==> src/rtl/serial_subtractor.sv <==
// Bit-serial unsigned subtractor: computes a - b one bit per clock, LSB first,
// using a single full-subtract cell with a registered borrow. start/done handshake.
module serial_subtractor #(
  parameter int unsigned WIDTH = 8
) (
  input  logic             clk,
  input  logic             rst_n,
  input  logic             start,
  input  logic [WIDTH-1:0] a,
  input  logic [WIDTH-1:0] b,
  output logic             busy,
  output logic             done,
  output logic [WIDTH-1:0] diff,
  output logic             borr
);

  localparam int unsigned CW = $clog2(WIDTH + 1);

  typedef enum logic [1:0] {
    IDLE  = 2'd0,
    SHIFT = 2'd1,
    DONE  = 2'd2
  } state_t;

  state_t           state;
  state_t           state_nxt;
  logic             load;
  logic             step;
  logic             last;

  logic [WIDTH-1:0] sa;
  logic [WIDTH-1:0] sb;
  logic [WIDTH-1:0] res;
  logic [WIDTH-1:0] res_sh;
  logic             bflop;
  logic [CW-1:0]    cnt;

  logic             cell_d;
  logic             cell_bo;

  // Full-subtract cell on the current LSBs with the registered borrow-in
  always_comb begin
    cell_d  = sa[0] ^ sb[0] ^ bflop;
    cell_bo = (~sa[0] & sb[0]) | (~(sa[0] ^ sb[0]) & bflop);
  end

  // New difference bit enters at the MSB as the result shifts right
  always_comb begin
    res_sh            = res >> 1;
    res_sh[WIDTH-1]   = cell_d;
  end

  assign last = (cnt == CW'(WIDTH - 1));

  // State register
  always_ff @(posedge clk) begin
    if (!rst_n) begin
      state <= IDLE;
    end else begin
      state <= state_nxt;
    end
  end

  // Next-state and datapath control
  always_comb begin
    state_nxt = state;
    load      = 1'b0;
    step      = 1'b0;
    case (state)
      IDLE: begin
        if (start) begin
          state_nxt = SHIFT;
          load      = 1'b1;
        end
      end
      SHIFT: begin
        step = 1'b1;
        if (last) begin
          state_nxt = DONE;
        end
      end
      DONE: begin
        state_nxt = IDLE;
      end
      default: begin
        state_nxt = IDLE;
      end
    endcase
  end

  // Datapath and registered outputs
  always_ff @(posedge clk) begin
    if (!rst_n) begin
      sa    <= '0;
      sb    <= '0;
      res   <= '0;
      bflop <= 1'b0;
      cnt   <= '0;
      busy  <= 1'b0;
      done  <= 1'b0;
      diff  <= '0;
      borr  <= 1'b0;
    end else begin
      busy <= (state_nxt != IDLE);
      done <= (state_nxt == DONE);
      if (load) begin
        sa    <= a;
        sb    <= b;
        res   <= '0;
        bflop <= 1'b0;
        cnt   <= '0;
      end else if (step) begin
        sa    <= sa >> 1;
        sb    <= sb >> 1;
        res   <= res_sh;
        bflop <= cell_bo;
        cnt   <= cnt + CW'(1);
        if (last) begin
          diff <= res_sh;
          borr <= cell_bo;
        end
      end
    end
  end

endmodule

==> config.mk <==
export PLATFORM = ihp-sg13g2
export DESIGN_NAME = serial_subtractor
export DESIGN_NICKNAME = d
export VERILOG_FILES = /design/src/rtl/serial_subtractor.sv
export SDC_FILE = /design/constraint.sdc
export NUM_CORES = 1
export LEC_CHECK = 0
export BUFFER_PORTS_ARGS = -buffer_cell sg13g2_buf_2
export CAP_MARGIN = 25
export CORE_AREA = 22 22 111 92
export DETAILED_ROUTE_END_ITERATION = 7
export DIE_AREA = 0 0 133 114
export PLACE_DENSITY = 0.84
export SYNTH_ARGS = -nofsm -noshare
export SYNTH_HDL_FRONTEND = slang
export SYNTH_SLANG_ARGS = --single-unit
==> constraint.sdc <==
create_clock -name clk -period 2.1 [get_ports clk]
set_input_delay 0.105 -clock clk [delete_from_list [all_inputs] [get_ports clk]]
set_output_delay 0.105 -clock clk [all_outputs]
set_load 0.03 [all_outputs]
## Word level (Yosys, flattened, before mapping)

Cells that the tools add are included.

| cells by class | value |
|---|---|
| bitwise operators | 9 |
| equality and inequality tests | 3 |
| add/subtract/negate cells | 1 |
| muxes and demuxes | 10 |
| reduce and logical (&&, ||, !) cells | 5 |

Operator list:

| kind | number |
|---|---|
| 8-bit 2-to-1 mux | 4 |
| 4-bit by 1-bit adder with 4-bit output (second input constant) | 1 |
| 4-bit by 3-bit == test with 1-bit output (second input constant) | 1 |
| 2-bit 2-to-1 mux | 2 |
| 1-bit inverter | 4 |
| 2-bit one-hot mux with 2 select lines | 1 |
| 2-bit nonzero test | 2 |
| 1-bit 2-to-1 mux | 3 |
| 3-bit AND reduction | 1 |
| 1-bit bitwise AND | 2 |
| 2-bit by 1-bit == test with 1-bit output (second input constant) | 1 |
| 2-bit == test (second input constant) | 1 |
| 2-bit logical NOT | 1 |
| 2-bit OR reduction | 1 |
| 1-bit XOR | 2 |
| 1-bit OR | 1 |

| word-level totals | value |
|---|---|
| register bits after elaboration | 42 |
| output and inout bits | 11 |
| word-level logic and storage cells | 38 |

## Depth between registers and ports, before layout

Gate-level depths: netlist (run 1).

| depth | value |
|---|---|
| depth after elaboration | 4 |
| gate-level depth with buffers | 6 |
| gate-level depth less buffers | 4 |

## Worst setup path before layout (run 1)

OpenSTA, ideal clock, no wires.

| timing path | value |
|---|---|
| path type | reg-to-reg |
| start | register state[1] |
| end | register sa[6] |
| buffers on the path | 2 |
| arrival | 0.892 ns |
| cell stages (with the launch flop) | 6 |
| period minus slack after synthesis | 1.011 ns |
| library setup time | 0.119 ns |
| slack | 1.089 ns |
| cell sequence | dfrbpq_1 > nor3_1 > buf_2 > buf_8 > mux2_1 > a21o_1 |

| on the way | value |
|---|---|
| longest elaborated chain between the ends | 3 |

RTL lines:

| element | RTL line | text |
|---|---|---|
| from (decl) | 25 | `state_t state;` |
| from (signal assigned) | 60 | `state <= state_nxt;` |
| 2-bit by 1-bit == test with 1-bit output / 2-bit logical NOT (equally long branches) | 69 | `case (state)` |
| 1-bit 2-to-1 mux | 69 |  |
| 2-bit nonzero test (no source line) / 8-bit 2-to-1 mux (equally long branches) | -- |  |
| to (signal assigned) | 113 | `sa <= sa >> 1;` |
| to (decl) | 31 | `logic [WIDTH-1:0] sa;` |

Parallel ways exist; a longest one is shown, timed or not.
A chain may end at the register's enable or synchronous reset.

## Worst setup path after layout (run 1)

| timing path | value |
|---|---|
| start | register state[1] |
| end | register sb[4] |

| on the way | value |
|---|---|
| longest elaborated chain between the ends | 3 |

RTL lines:

| element | RTL line | text |
|---|---|---|
| 2-bit by 1-bit == test with 1-bit output / 2-bit logical NOT (equally long branches) | 69 |  |
| 1-bit 2-to-1 mux | 69 |  |
| 2-bit nonzero test (no source line) / 8-bit 2-to-1 mux (equally long branches) | -- |  |
| to (signal assigned) | 114 | `sb <= sb >> 1;` |
| to (decl) | 32 | `logic [WIDTH-1:0] sb;` |

Parallel ways exist; a longest one is shown, timed or not.

==> flow_metrics.py, run 1 <==
metrics = {
    "timing": {
        "min_period_ps": 1320,
        "setup-tns-final_ps": 0,
        "rsz0062_at_grt": "false",
        "setup_ws_ps": 781,
        "finalSetupViolations": 0,
        "timing.final.crit_share": 0.628,
        "max_freq_ghz": 0.758,
        "drv_fanout": 0,
        "slew_violations": 0,
        "fin_skew_ps": 4.53,
        "hold_violations": 0,
        "slew_headroom": 0.824,
        "worst_slew_pin_slew_ps": 442,
    },
    "yosys": {
        "synthCells": 185,
        "synth.avg_cell_area_um2": 18.7,
        "synth-seq-area-share": 0.567,
        "synth.cell_area_um2": 3460,
        "synth_seq_cells": 40,
        "synth_largest_area_cell": "dfrbpq_1",
        "synth_top_area_share": 0.567,
        "yosys.cell_types.count": 27,
        "ys_top_cells_by_area": "dfrbpq_1 57%, mux2_1 7.3%, nand2_1 6.1%",
        "synth_warnings": 1,
        "synth-main-ff-cell": "dfrbpq_1",
    },
    "clocking": {
        "cts.reportedPaths.clkPinSlew_ps": 40,
        "htree_levels": 3,
        "cts_buffer_depth": 2,
        "cts-root-buf": "buf_4",
        "cts.sinks": 40,
        "worstSkewPairLatency_ps": 230,
        "hold_buffers": 0,
        "cts_resized": 0,
        "cts_buffers": 9,
        "cts_tree": "done",
        "cts_setup_buffers": 0,
    },
    "floorplan": {
        "rows": 18,
        "ioPinCount": 30,
        "die_area_um2": 15200,
        "core_region_area_um2": 6040,
        "die_w_um": 133,
        "die_h_um": 114,
        "nWellTaps": 0,
        "initial_core_util": 0.572,
    },
    "finish": {
        "diodes": 0,
        "stdcell_count": 264,
        "nets": 285,
        "drive_above_1_share": 0.152,
        "design_area_um2": 4090,
        "layout_common_cells": "40 x dfrbpq_1, 40 x tiehi, 29 x nand2_1, 29 x buf_2, 16 x a21oi_1",
        "area_delta_synth_final_pct": 18.4,
    },
    "global_route": {
        "grt_usage": 0.0553,
        "grt_max_degree": 9,
        "first_global_vias": 1435,
        "grt_pass1_wl_um": 8840,
        "antenna_found_initial": 0,
        "gr-total-overflow": 0,
    },
    "outcome": {
        "status": "complete, no violations",
    },
    "drt": {
        "wl_per_cell_um": 20.8,
        "ant_nets": 0,
        "drc": 0,
        "wl_um": 5490,
        "num_vias": 1341,
        "firstDrtPassIters": 4,
        "drtIter0Drc": 46,
        "vias_per_cell": 5.08,
    },
    "critical_path": {
        "required_ps": 2220,
        "rr_worst_depth": 4,
        "critPathLaunchType": "flip-flop",
        "cp-end-kind": "flip-flop",
        "rrSetupSlack_ps": 780,
        "cp.arrival_ps": 1440,
        "r2r_end": "sb[4]",
        "cpMaxStageDelayCell": "nor3_1",
        "path_class": "reg -> reg",
        "max_stage_delay_ps": 380,
        "r2r_start": "state[1]",
        "crit_fanout": 7,
        "path_cells": "nor3_1 -> buf_1 -> mux2_1 -> a21o_1",
    },
    "placement": {
        "detailed_place_hpwl_um": 4190,
        "placed_cells": 255,
        "place.gp.congestion": 0.458,
        "numPortBuffers": 29,
        "place_ws_ps": 848,
        "place_area_um2": 3960,
    },
    "power": {
        "powerDensity_nw_per_um2": 361,
        "leakage_uw": 0.142,
        "ir_drop_mv": 1.63,
    },
    "hold_path": {
        "min_from": "b[7]",
        "holdPathEnd": "sb[7]",
        "hold_depth": 3,
        "hp-class": "in -> reg",
    },
    "run": {
        "cap_violations": 0,
    },
}
==> where the power goes <==
| part | switching, uW | internal (uW) |
|---|---|---|
| Clock | 165 | 157 |
| Sequential | 9.37 | 1060 |
| Combinational | 46.5 | 42.9 |
==> cells in the mapped netlist, drive strengths merged (3+ instances only) <==
cell type  count
dfrbpq        40
nand2         29
a21oi         17
a21o          15
and2          14
mux2          14
buf           10
nand2b         9
inv            8
nor2           5
o21ai          4
nand3          3
xnor2          3
==> layout make-up <==
cell class              count  area [um2]
flip-flops and latches     40        1960
fillers                   291        1950
multi-input cells         126        1320
repair buffers             41         350
tie cells                  40         290
clock buffers               9         131
inverters                   8        43.5
==> cells by family after synthesis <==
| kind of cell | after synthesis | synth area share |
|---|---|---|
| compound gates | 37 | 0.115 |
| flops | 40 | 0.567 |
| mux | 14 | 0.0735 |
| other cells | 1 | 0.00210 |
| buf+inv | 18 | 0.0493 |
| xor+xnor | 5 | 0.0210 |
| simple gates | 70 | 0.172 |
==> flip-flops by register name, indices dropped and copies added (netlist names) <==
register,flops
cnt,4
res,7
sb,8
borr,1
sa,8
busy,1
state,2
bflop,1
diff,8
==> worst max path at each step <==
| stage | startpoint | cells after the start | slack (ps) | to |
|---|---|---|---|---|
| after floorplan | state[1] | 5 | 1090 | sa[6] |
| after global placement | state[1] | 4 | 890 | sb[2] |
| after detailed placement | state[1] | 4 | 850 | sb[4] |
| after CTS | state[1] | 4 | 790 | sb[4] |
| after global routing | state[1] | 5 | 700 | res[4] |
| final | state[1] | 4 | 780 | sb[4] |
==> worst max-delay path, delay by kind of cell (launching register included) <==
| family | cells | cell delay [ps] |
|---|---|---|
| AOI/OAI and AO/OA | 1 | 120 |
| buffers and inverters | 1 | 290 |
| DFF | 1 | 210 |
| muxes | 1 | 220 |
| and+or+nand+nor | 1 | 380 |
==> layer usage <==
metal / GRT usage / vias up / part of all wire / wire (um)
Metal1: - / 762 / - / -
Metal2: 0.151 / 557 / 0.58 / 3180
Metal3: 0.0807 / 22 / 0.40 / 2180
Metal4: 0 / 0 / 0.023 / 126
Metal5: 0 / - / 0 / 0
==> metrics by stage <==
stage	utilization	hold slack (ps)	power, uW
after global placement	0.656	276	1160
after CTS	0.677	35.6	1480
after floorplan	-	195	1140
after detailed placement	0.656	279	1160
after global routing	0.677	19.7	1520
final	0.677	45.7	1480
No activity file was read; power rests on OpenSTA's default activity.
==> run 2, diff against run 1 <==
--- a/config.mk
+++ b/config.mk
@@ -7,10 +7,10 @@
 export LEC_CHECK = 0
 export BUFFER_PORTS_ARGS = -buffer_cell sg13g2_buf_2
 export CAP_MARGIN = 25
-export CORE_AREA = 22 22 111 92
+export CORE_AREA = 22 22 119 98
 export DETAILED_ROUTE_END_ITERATION = 7
-export DIE_AREA = 0 0 133 114
-export PLACE_DENSITY = 0.84
+export DIE_AREA = 0 0 141 120
+export PLACE_DENSITY = 0.76
 export SYNTH_ARGS = -nofsm -noshare
 export SYNTH_HDL_FRONTEND = slang
 export SYNTH_SLANG_ARGS = --single-unit
==> constraint.sdc (replaced) <==
create_clock -name clk -period 1.1 [get_ports clk]
set_input_delay 0.055 -clock clk [delete_from_list [all_inputs] [get_ports clk]]
set_output_delay 0.055 -clock clk [all_outputs]
set_load 0.03 [all_outputs]
==> flow_metrics.py, run 2 (synthesis gave the netlist of run 1 again) <==
metrics = {
    "outcome": {
        "status": "complete, no violations",
    },
    "placement": {
        "numPortBuffers": 29,
        "detailed_place_hpwl_um": 4230,
        "place.gp.congestion": 0.457,
    },
    "power": {
        "netSwitchingPower_uw": 419,
        "switching_share": 0.149,
        "leakage_uw": 0.192,
        "p_seq_frac": 0.721,
        "intPower_uw": 2400,
        "ir_drop_mv": 5.76,
        "clockPowerShare": 0.217,
        "power_uw": 2820,
        "p_comb_frac": 0.062,
        "powerDensity_nw_per_um2": 683,
    },
    "drt": {
        "drtIter0Drc": 48,
        "drc": 0,
        "wl_per_cell_um": 20.7,
        "wl_metal3_um": 2260,
        "vias_per_cell": 5.06,
        "wl_um": 5530,
        "dr_wl_metal4_um": 29,
        "wl_metal2_um": 3240,
        "ant_nets": 0,
        "firstDrtPassIters": 4,
        "num_vias": 1351,
    },
    "critical_path": {
        "r2r_start": "cnt[2]",
        "r2r_end": "diff[0]",
        "critPathLaunchType": "flip-flop",
        "rr_worst_depth": 5,
        "cpMaxStageDelayCell": "and4_1",
        "rrSetupSlack_ps": 90,
        "cp-end-kind": "flip-flop",
        "path_class": "reg -> reg",
        "cp.arrival_ps": 1110,
        "max_stage_delay_ps": 250,
        "path_cells": "nor2b_1 -> and4_1 -> buf_2 -> nand2_1 -> a21oi_1",
        "crit_fanout": 8,
        "required_ps": 1200,
    },
    "timing": {
        "slew_headroom": 0.923,
        "max_freq_ghz": 0.986,
        "rsz0062_at_grt": "false",
        "hold_violations": 0,
        "finalSetupViolations": 0,
        "timing.final.crit_share": 0.922,
        "worst_slew_pin_slew_ps": 192,
        "slew_violations": 0,
        "setup-tns-final_ps": 0,
        "min_period_ps": 1010,
        "drv_fanout": 0,
        "fin_skew_ps": 7.08,
    },
    "clocking": {
        "htree_levels": 3,
        "cts_buffers": 9,
        "cts.sinks": 40,
        "cts-root-buf": "buf_4",
        "cts_tree": "done",
        "cts_buffer_depth": 2,
        "worstSkewPairLatency_ps": 230,
        "cts.reportedPaths.clkPinSlew_ps": 40,
        "cts_setup_buffers": 0,
    },
    "floorplan": {
        "ioPinCount": 30,
        "core_region_area_um2": 6930,
        "nWellTaps": 0,
        "initial_core_util": 0.499,
        "die_w_um": 141,
        "die_area_um2": 16900,
        "die_h_um": 120,
        "rows": 19,
    },
    "global_route": {
        "grt_max_degree": 9,
        "grtUsagemetal3": 0.0722,
        "first_global_vias": 1492,
        "grt_usage": 0.0493,
        "grt_pass1_wl_um": 8970,
        "gr-total-overflow": 0,
        "busiest_layer": "Metal2",
        "use_metal4": 0.000563,
        "antenna_found_initial": 0,
        "use_metal2": 0.133,
    },
    "hold_path": {
        "holdPathEnd": "sb[7]",
        "hp-class": "in -> reg",
        "min_from": "b[7]",
        "hold_depth": 3,
    },
    "finish": {
        "fillers": 371,
        "reg_top3": "diff (8), sa (8), sb (8)",
        "diodes": 0,
        "area_delta_synth_final_pct": 19.6,
        "drive_above_1_share": 0.169,
        "layout_common_cells": "40 x dfrbpq_1, 40 x tiehi, 34 x buf_2, 29 x nand2_1, 16 x a21oi_1",
        "nets": 288,
    },
    "run": {
        "cap_violations": 0,
    },
}
-- run 2: worst max-delay path, delay by kind of cell, from the launching register on --
kind | cells | cell delay (ps)
AO/OA/AOI/OAI | 1 | 70
buffers and inverters | 1 | 150
flip-flops | 1 | 210
AND/OR/NAND/NOR | 3 | 460
-- run 2: worst max path at each step --
| stage | cells after the start | slack (ps) | startpoint | end |
|---|---|---|---|---|
| 2_1_floorplan | 5 | 90 | state[1] | sa[6] |
| 3_3_place_gp | 4 | 90 | state[1] | sa[0] |
| 3_5_place_dp | 5 | 50 | cnt[2] | diff[0] |
| 4_1_cts | 5 | 40 | cnt[2] | diff[0] |
| 5_1_grt | 5 | 10 | cnt[2] | diff[0] |
| 6_report | 5 | 90 | cnt[2] | diff[0] |
-- run 2: repair_timing --
item / CTS / global route
resized for setup: 0 / 3
endpoints found under the setup margin: 0 / 15
hold buffers: 1 / 0
hold endpoints to repair: 1 / 0
-- run 2: final cells by class --
class / count / area (um2) / share of cell area
flip-flops and latches: 40 / 1960 / 0.474
multi-input cells: 126 / 1320 / 0.319
repair buffers: 44 / 390 / 0.0944
tie cells: 40 / 290 / 0.0702
clock buffers: 9 / 131 / 0.0316
inverters: 8 / 43.5 / 0.0105
-- run 2: routing by layer --
| metal | up-vias | part of all wire |
|---|---|---|
| Metal1 | 769 | - |
| Metal2 | 572 | 0.59 |
| Metal3 | 10 | 0.41 |
| Metal4 | 0 | 0.0052 |
| Metal5 | - | 0 |
-- run 2: metrics by stage --
stage	instance area, um2	hold slack [ps]	utilization	cells	worst slack [ps]
2_1_floorplan	3740	145	-	224	89.1
3_3_place_gp	3980	229	0.574	257	85.8
3_5_place_dp	3980	234	0.574	257	54.3
4_1_cts	4130	0.563	0.596	267	42.4
5_1_grt	4130	11.6	0.596	267	13.8
6_report	4130	7.91	0.596	267	86.2
-- run 2: power groups by stage --
stage               Clock [uW]  Sequential [uW]  Combinational, uW
global placement             0             2060                165
floorplan                    0             2050                123
CTS                        633             2030                172
finish                     612             2030                175
global route               670             2030                197
detailed placement           0             2060                169
==> run 3, diff against run 2 <==
--- a/config.mk
+++ b/config.mk
@@ -7,9 +7,10 @@
 export LEC_CHECK = 0
 export BUFFER_PORTS_ARGS = -buffer_cell sg13g2_buf_2
 export CAP_MARGIN = 25
-export CORE_AREA = 22 22 119 98
+export CORE_AREA = 22 22 116 100
 export DETAILED_ROUTE_END_ITERATION = 7
-export DIE_AREA = 0 0 141 120
+export DIE_AREA = 0 0 138 122
+export MAX_ROUTING_LAYER = Metal4
 export PLACE_DENSITY = 0.76
 export SYNTH_ARGS = -nofsm -noshare
 export SYNTH_HDL_FRONTEND = slang
==> flow_metrics.py, run 3 (synthesis gave the netlist of run 1 again) <==
metrics = {
    "placement": {
        "numPortBuffers": 29,
        "detailed_place_hpwl_um": 4130,
        "place.gp.congestion": 0.604,
    },
    "global_route": {
        "grt_usage": 0.0698,
        "first_global_vias": 1459,
        "gr-total-overflow": 0,
        "grt_pass1_wl_um": 8880,
        "antenna_found_initial": 0,
        "grt_max_degree": 9,
    },
    "clocking": {
        "cts.reportedPaths.clkPinSlew_ps": 40,
        "cts_buffer_depth": 2,
        "cts-root-buf": "buf_4",
        "htree_levels": 3,
        "cts_setup_buffers": 0,
        "worstSkewPairLatency_ps": 230,
        "cts_buffers": 9,
        "cts_tree": "done",
        "cts.sinks": 40,
    },
    "timing": {
        "fin_skew_ps": 3.74,
        "hold_violations": 0,
        "timing.final.crit_share": 0.933,
        "drv_fanout": 0,
        "setup-tns-final_ps": 0,
        "slew_violations": 0,
        "rsz0062_at_grt": "false",
        "worst_slew_pin_slew_ps": 227,
        "max_freq_ghz": 0.974,
        "finalSetupViolations": 0,
        "min_period_ps": 1030,
        "slew_headroom": 0.909,
    },
    "floorplan": {
        "die_w_um": 138,
        "rows": 20,
        "nWellTaps": 0,
        "ioPinCount": 30,
        "die_h_um": 122,
        "initial_core_util": 0.488,
        "core_region_area_um2": 7080,
        "die_area_um2": 16800,
    },
    "critical_path": {
        "r2r_start": "state[1]",
        "rrSetupSlack_ps": 70,
        "path_class": "reg -> reg",
        "crit_fanout": 8,
        "rr_worst_depth": 4,
        "path_cells": "nor3_1 -> buf_4 -> mux2_1 -> a21o_1",
        "cp.arrival_ps": 1140,
        "critPathLaunchType": "flip-flop",
        "max_stage_delay_ps": 220,
        "cp-end-kind": "flip-flop",
        "required_ps": 1220,
        "cpMaxStageDelayCell": "nor3_1",
        "r2r_end": "sa[4]",
    },
    "power": {
        "ir_drop_mv": 6.06,
        "leakage_uw": 0.198,
        "powerDensity_nw_per_um2": 681,
    },
    "hold_path": {
        "holdPathEnd": "borr",
        "hp-class": "in -> reg",
        "min_from": "rst_n",
        "hold_depth": 2,
    },
    "drt": {
        "firstDrtPassIters": 4,
        "vias_per_cell": 5.16,
        "drtIter0Drc": 46,
        "wl_per_cell_um": 20.5,
        "ant_nets": 0,
        "num_vias": 1377,
        "drc": 0,
        "wl_um": 5470,
    },
    "outcome": {
        "status": "complete, no violations",
    },
    "finish": {
        "nets": 288,
        "area_delta_synth_final_pct": 20.1,
        "fin_util": 0.586,
        "reg_top3": "diff (8), sa (8), sb (8)",
        "fillers": 397,
        "diodes": 0,
        "drive_above_1_share": 0.172,
        "layout_common_cells": "40 x dfrbpq_1, 40 x tiehi, 34 x buf_2, 29 x nand2_1, 16 x a21oi_1",
    },
    "run": {
        "cap_violations": 0,
    },
}
-- run 3: cell types whose count changed in the layout (fill, tap and decap cells not counted), sizes merged --
cell         delta
buf             -1
dlygate4sd3     +1
-- run 3: metal layers --
metal,part of all wire,vias up,wire length [um],GRT usage
Metal2,0.55,597,2990,0.127
Metal1,-,766,-,-
Metal4,0.010,0,55,0
Metal3,0.44,14,2420,0.0785
Metal5,0,-,0,-
-- run 3: worst max-delay path by stage --
stage	start	end	slack, ps
6_report	state[1]	sa[4]	70
5_1_grt	state[0]	sa[1]	0.2
4_1_cts	state[1]	sb[3]	60
3_5_place_dp	state[1]	sb[3]	60
3_3_place_gp	cnt[2]	diff[0]	110
2_1_floorplan	state[1]	sa[6]	90
-- run 3: worst max-delay path: cells and delay by family, from the launching register on --
kind	cells	cell delay (ps)
simple gates	1	220
flops	1	200
buf+inv	1	200
mux	1	170
compound gates	1	110
-- run 3: area by class of cell --
class / count / area (um2) / area share
multi-input combinational: 126 / 1320 / 0.318
timing repair buffer: 44 / 406 / 0.0979
inverter: 8 / 43.5 / 0.0105
tie: 40 / 290 / 0.0700
sequential: 40 / 1960 / 0.472
clock buffer: 9 / 131 / 0.0315
-- run 3: through the flow --
stage	std cells	total power, uW	instance area (um2)	hold WS, ps	worst slack [ps]
3_5_place_dp	256	2220	3980	234	60.9
2_1_floorplan	224	2180	3740	145	89.1
3_3_place_gp	256	2220	3980	231	112
6_report	267	2830	4150	26.4	73.2
4_1_cts	267	2850	4140	14.6	55.2
5_1_grt	267	2930	4150	6.85	0.153
-- run 3: repair_timing --
item / in CTS / in global routing
resized for setup: 0 / 2
hold endpoints to repair: 2 / 0
hold buffers: 2 / 0
endpoints found under the setup margin: 0 / 10
-- run 3: power by group --
part	internal, uW	switching (uW)
combinational	89.3	87.9
clock	299	317
sequential	2020	17.0
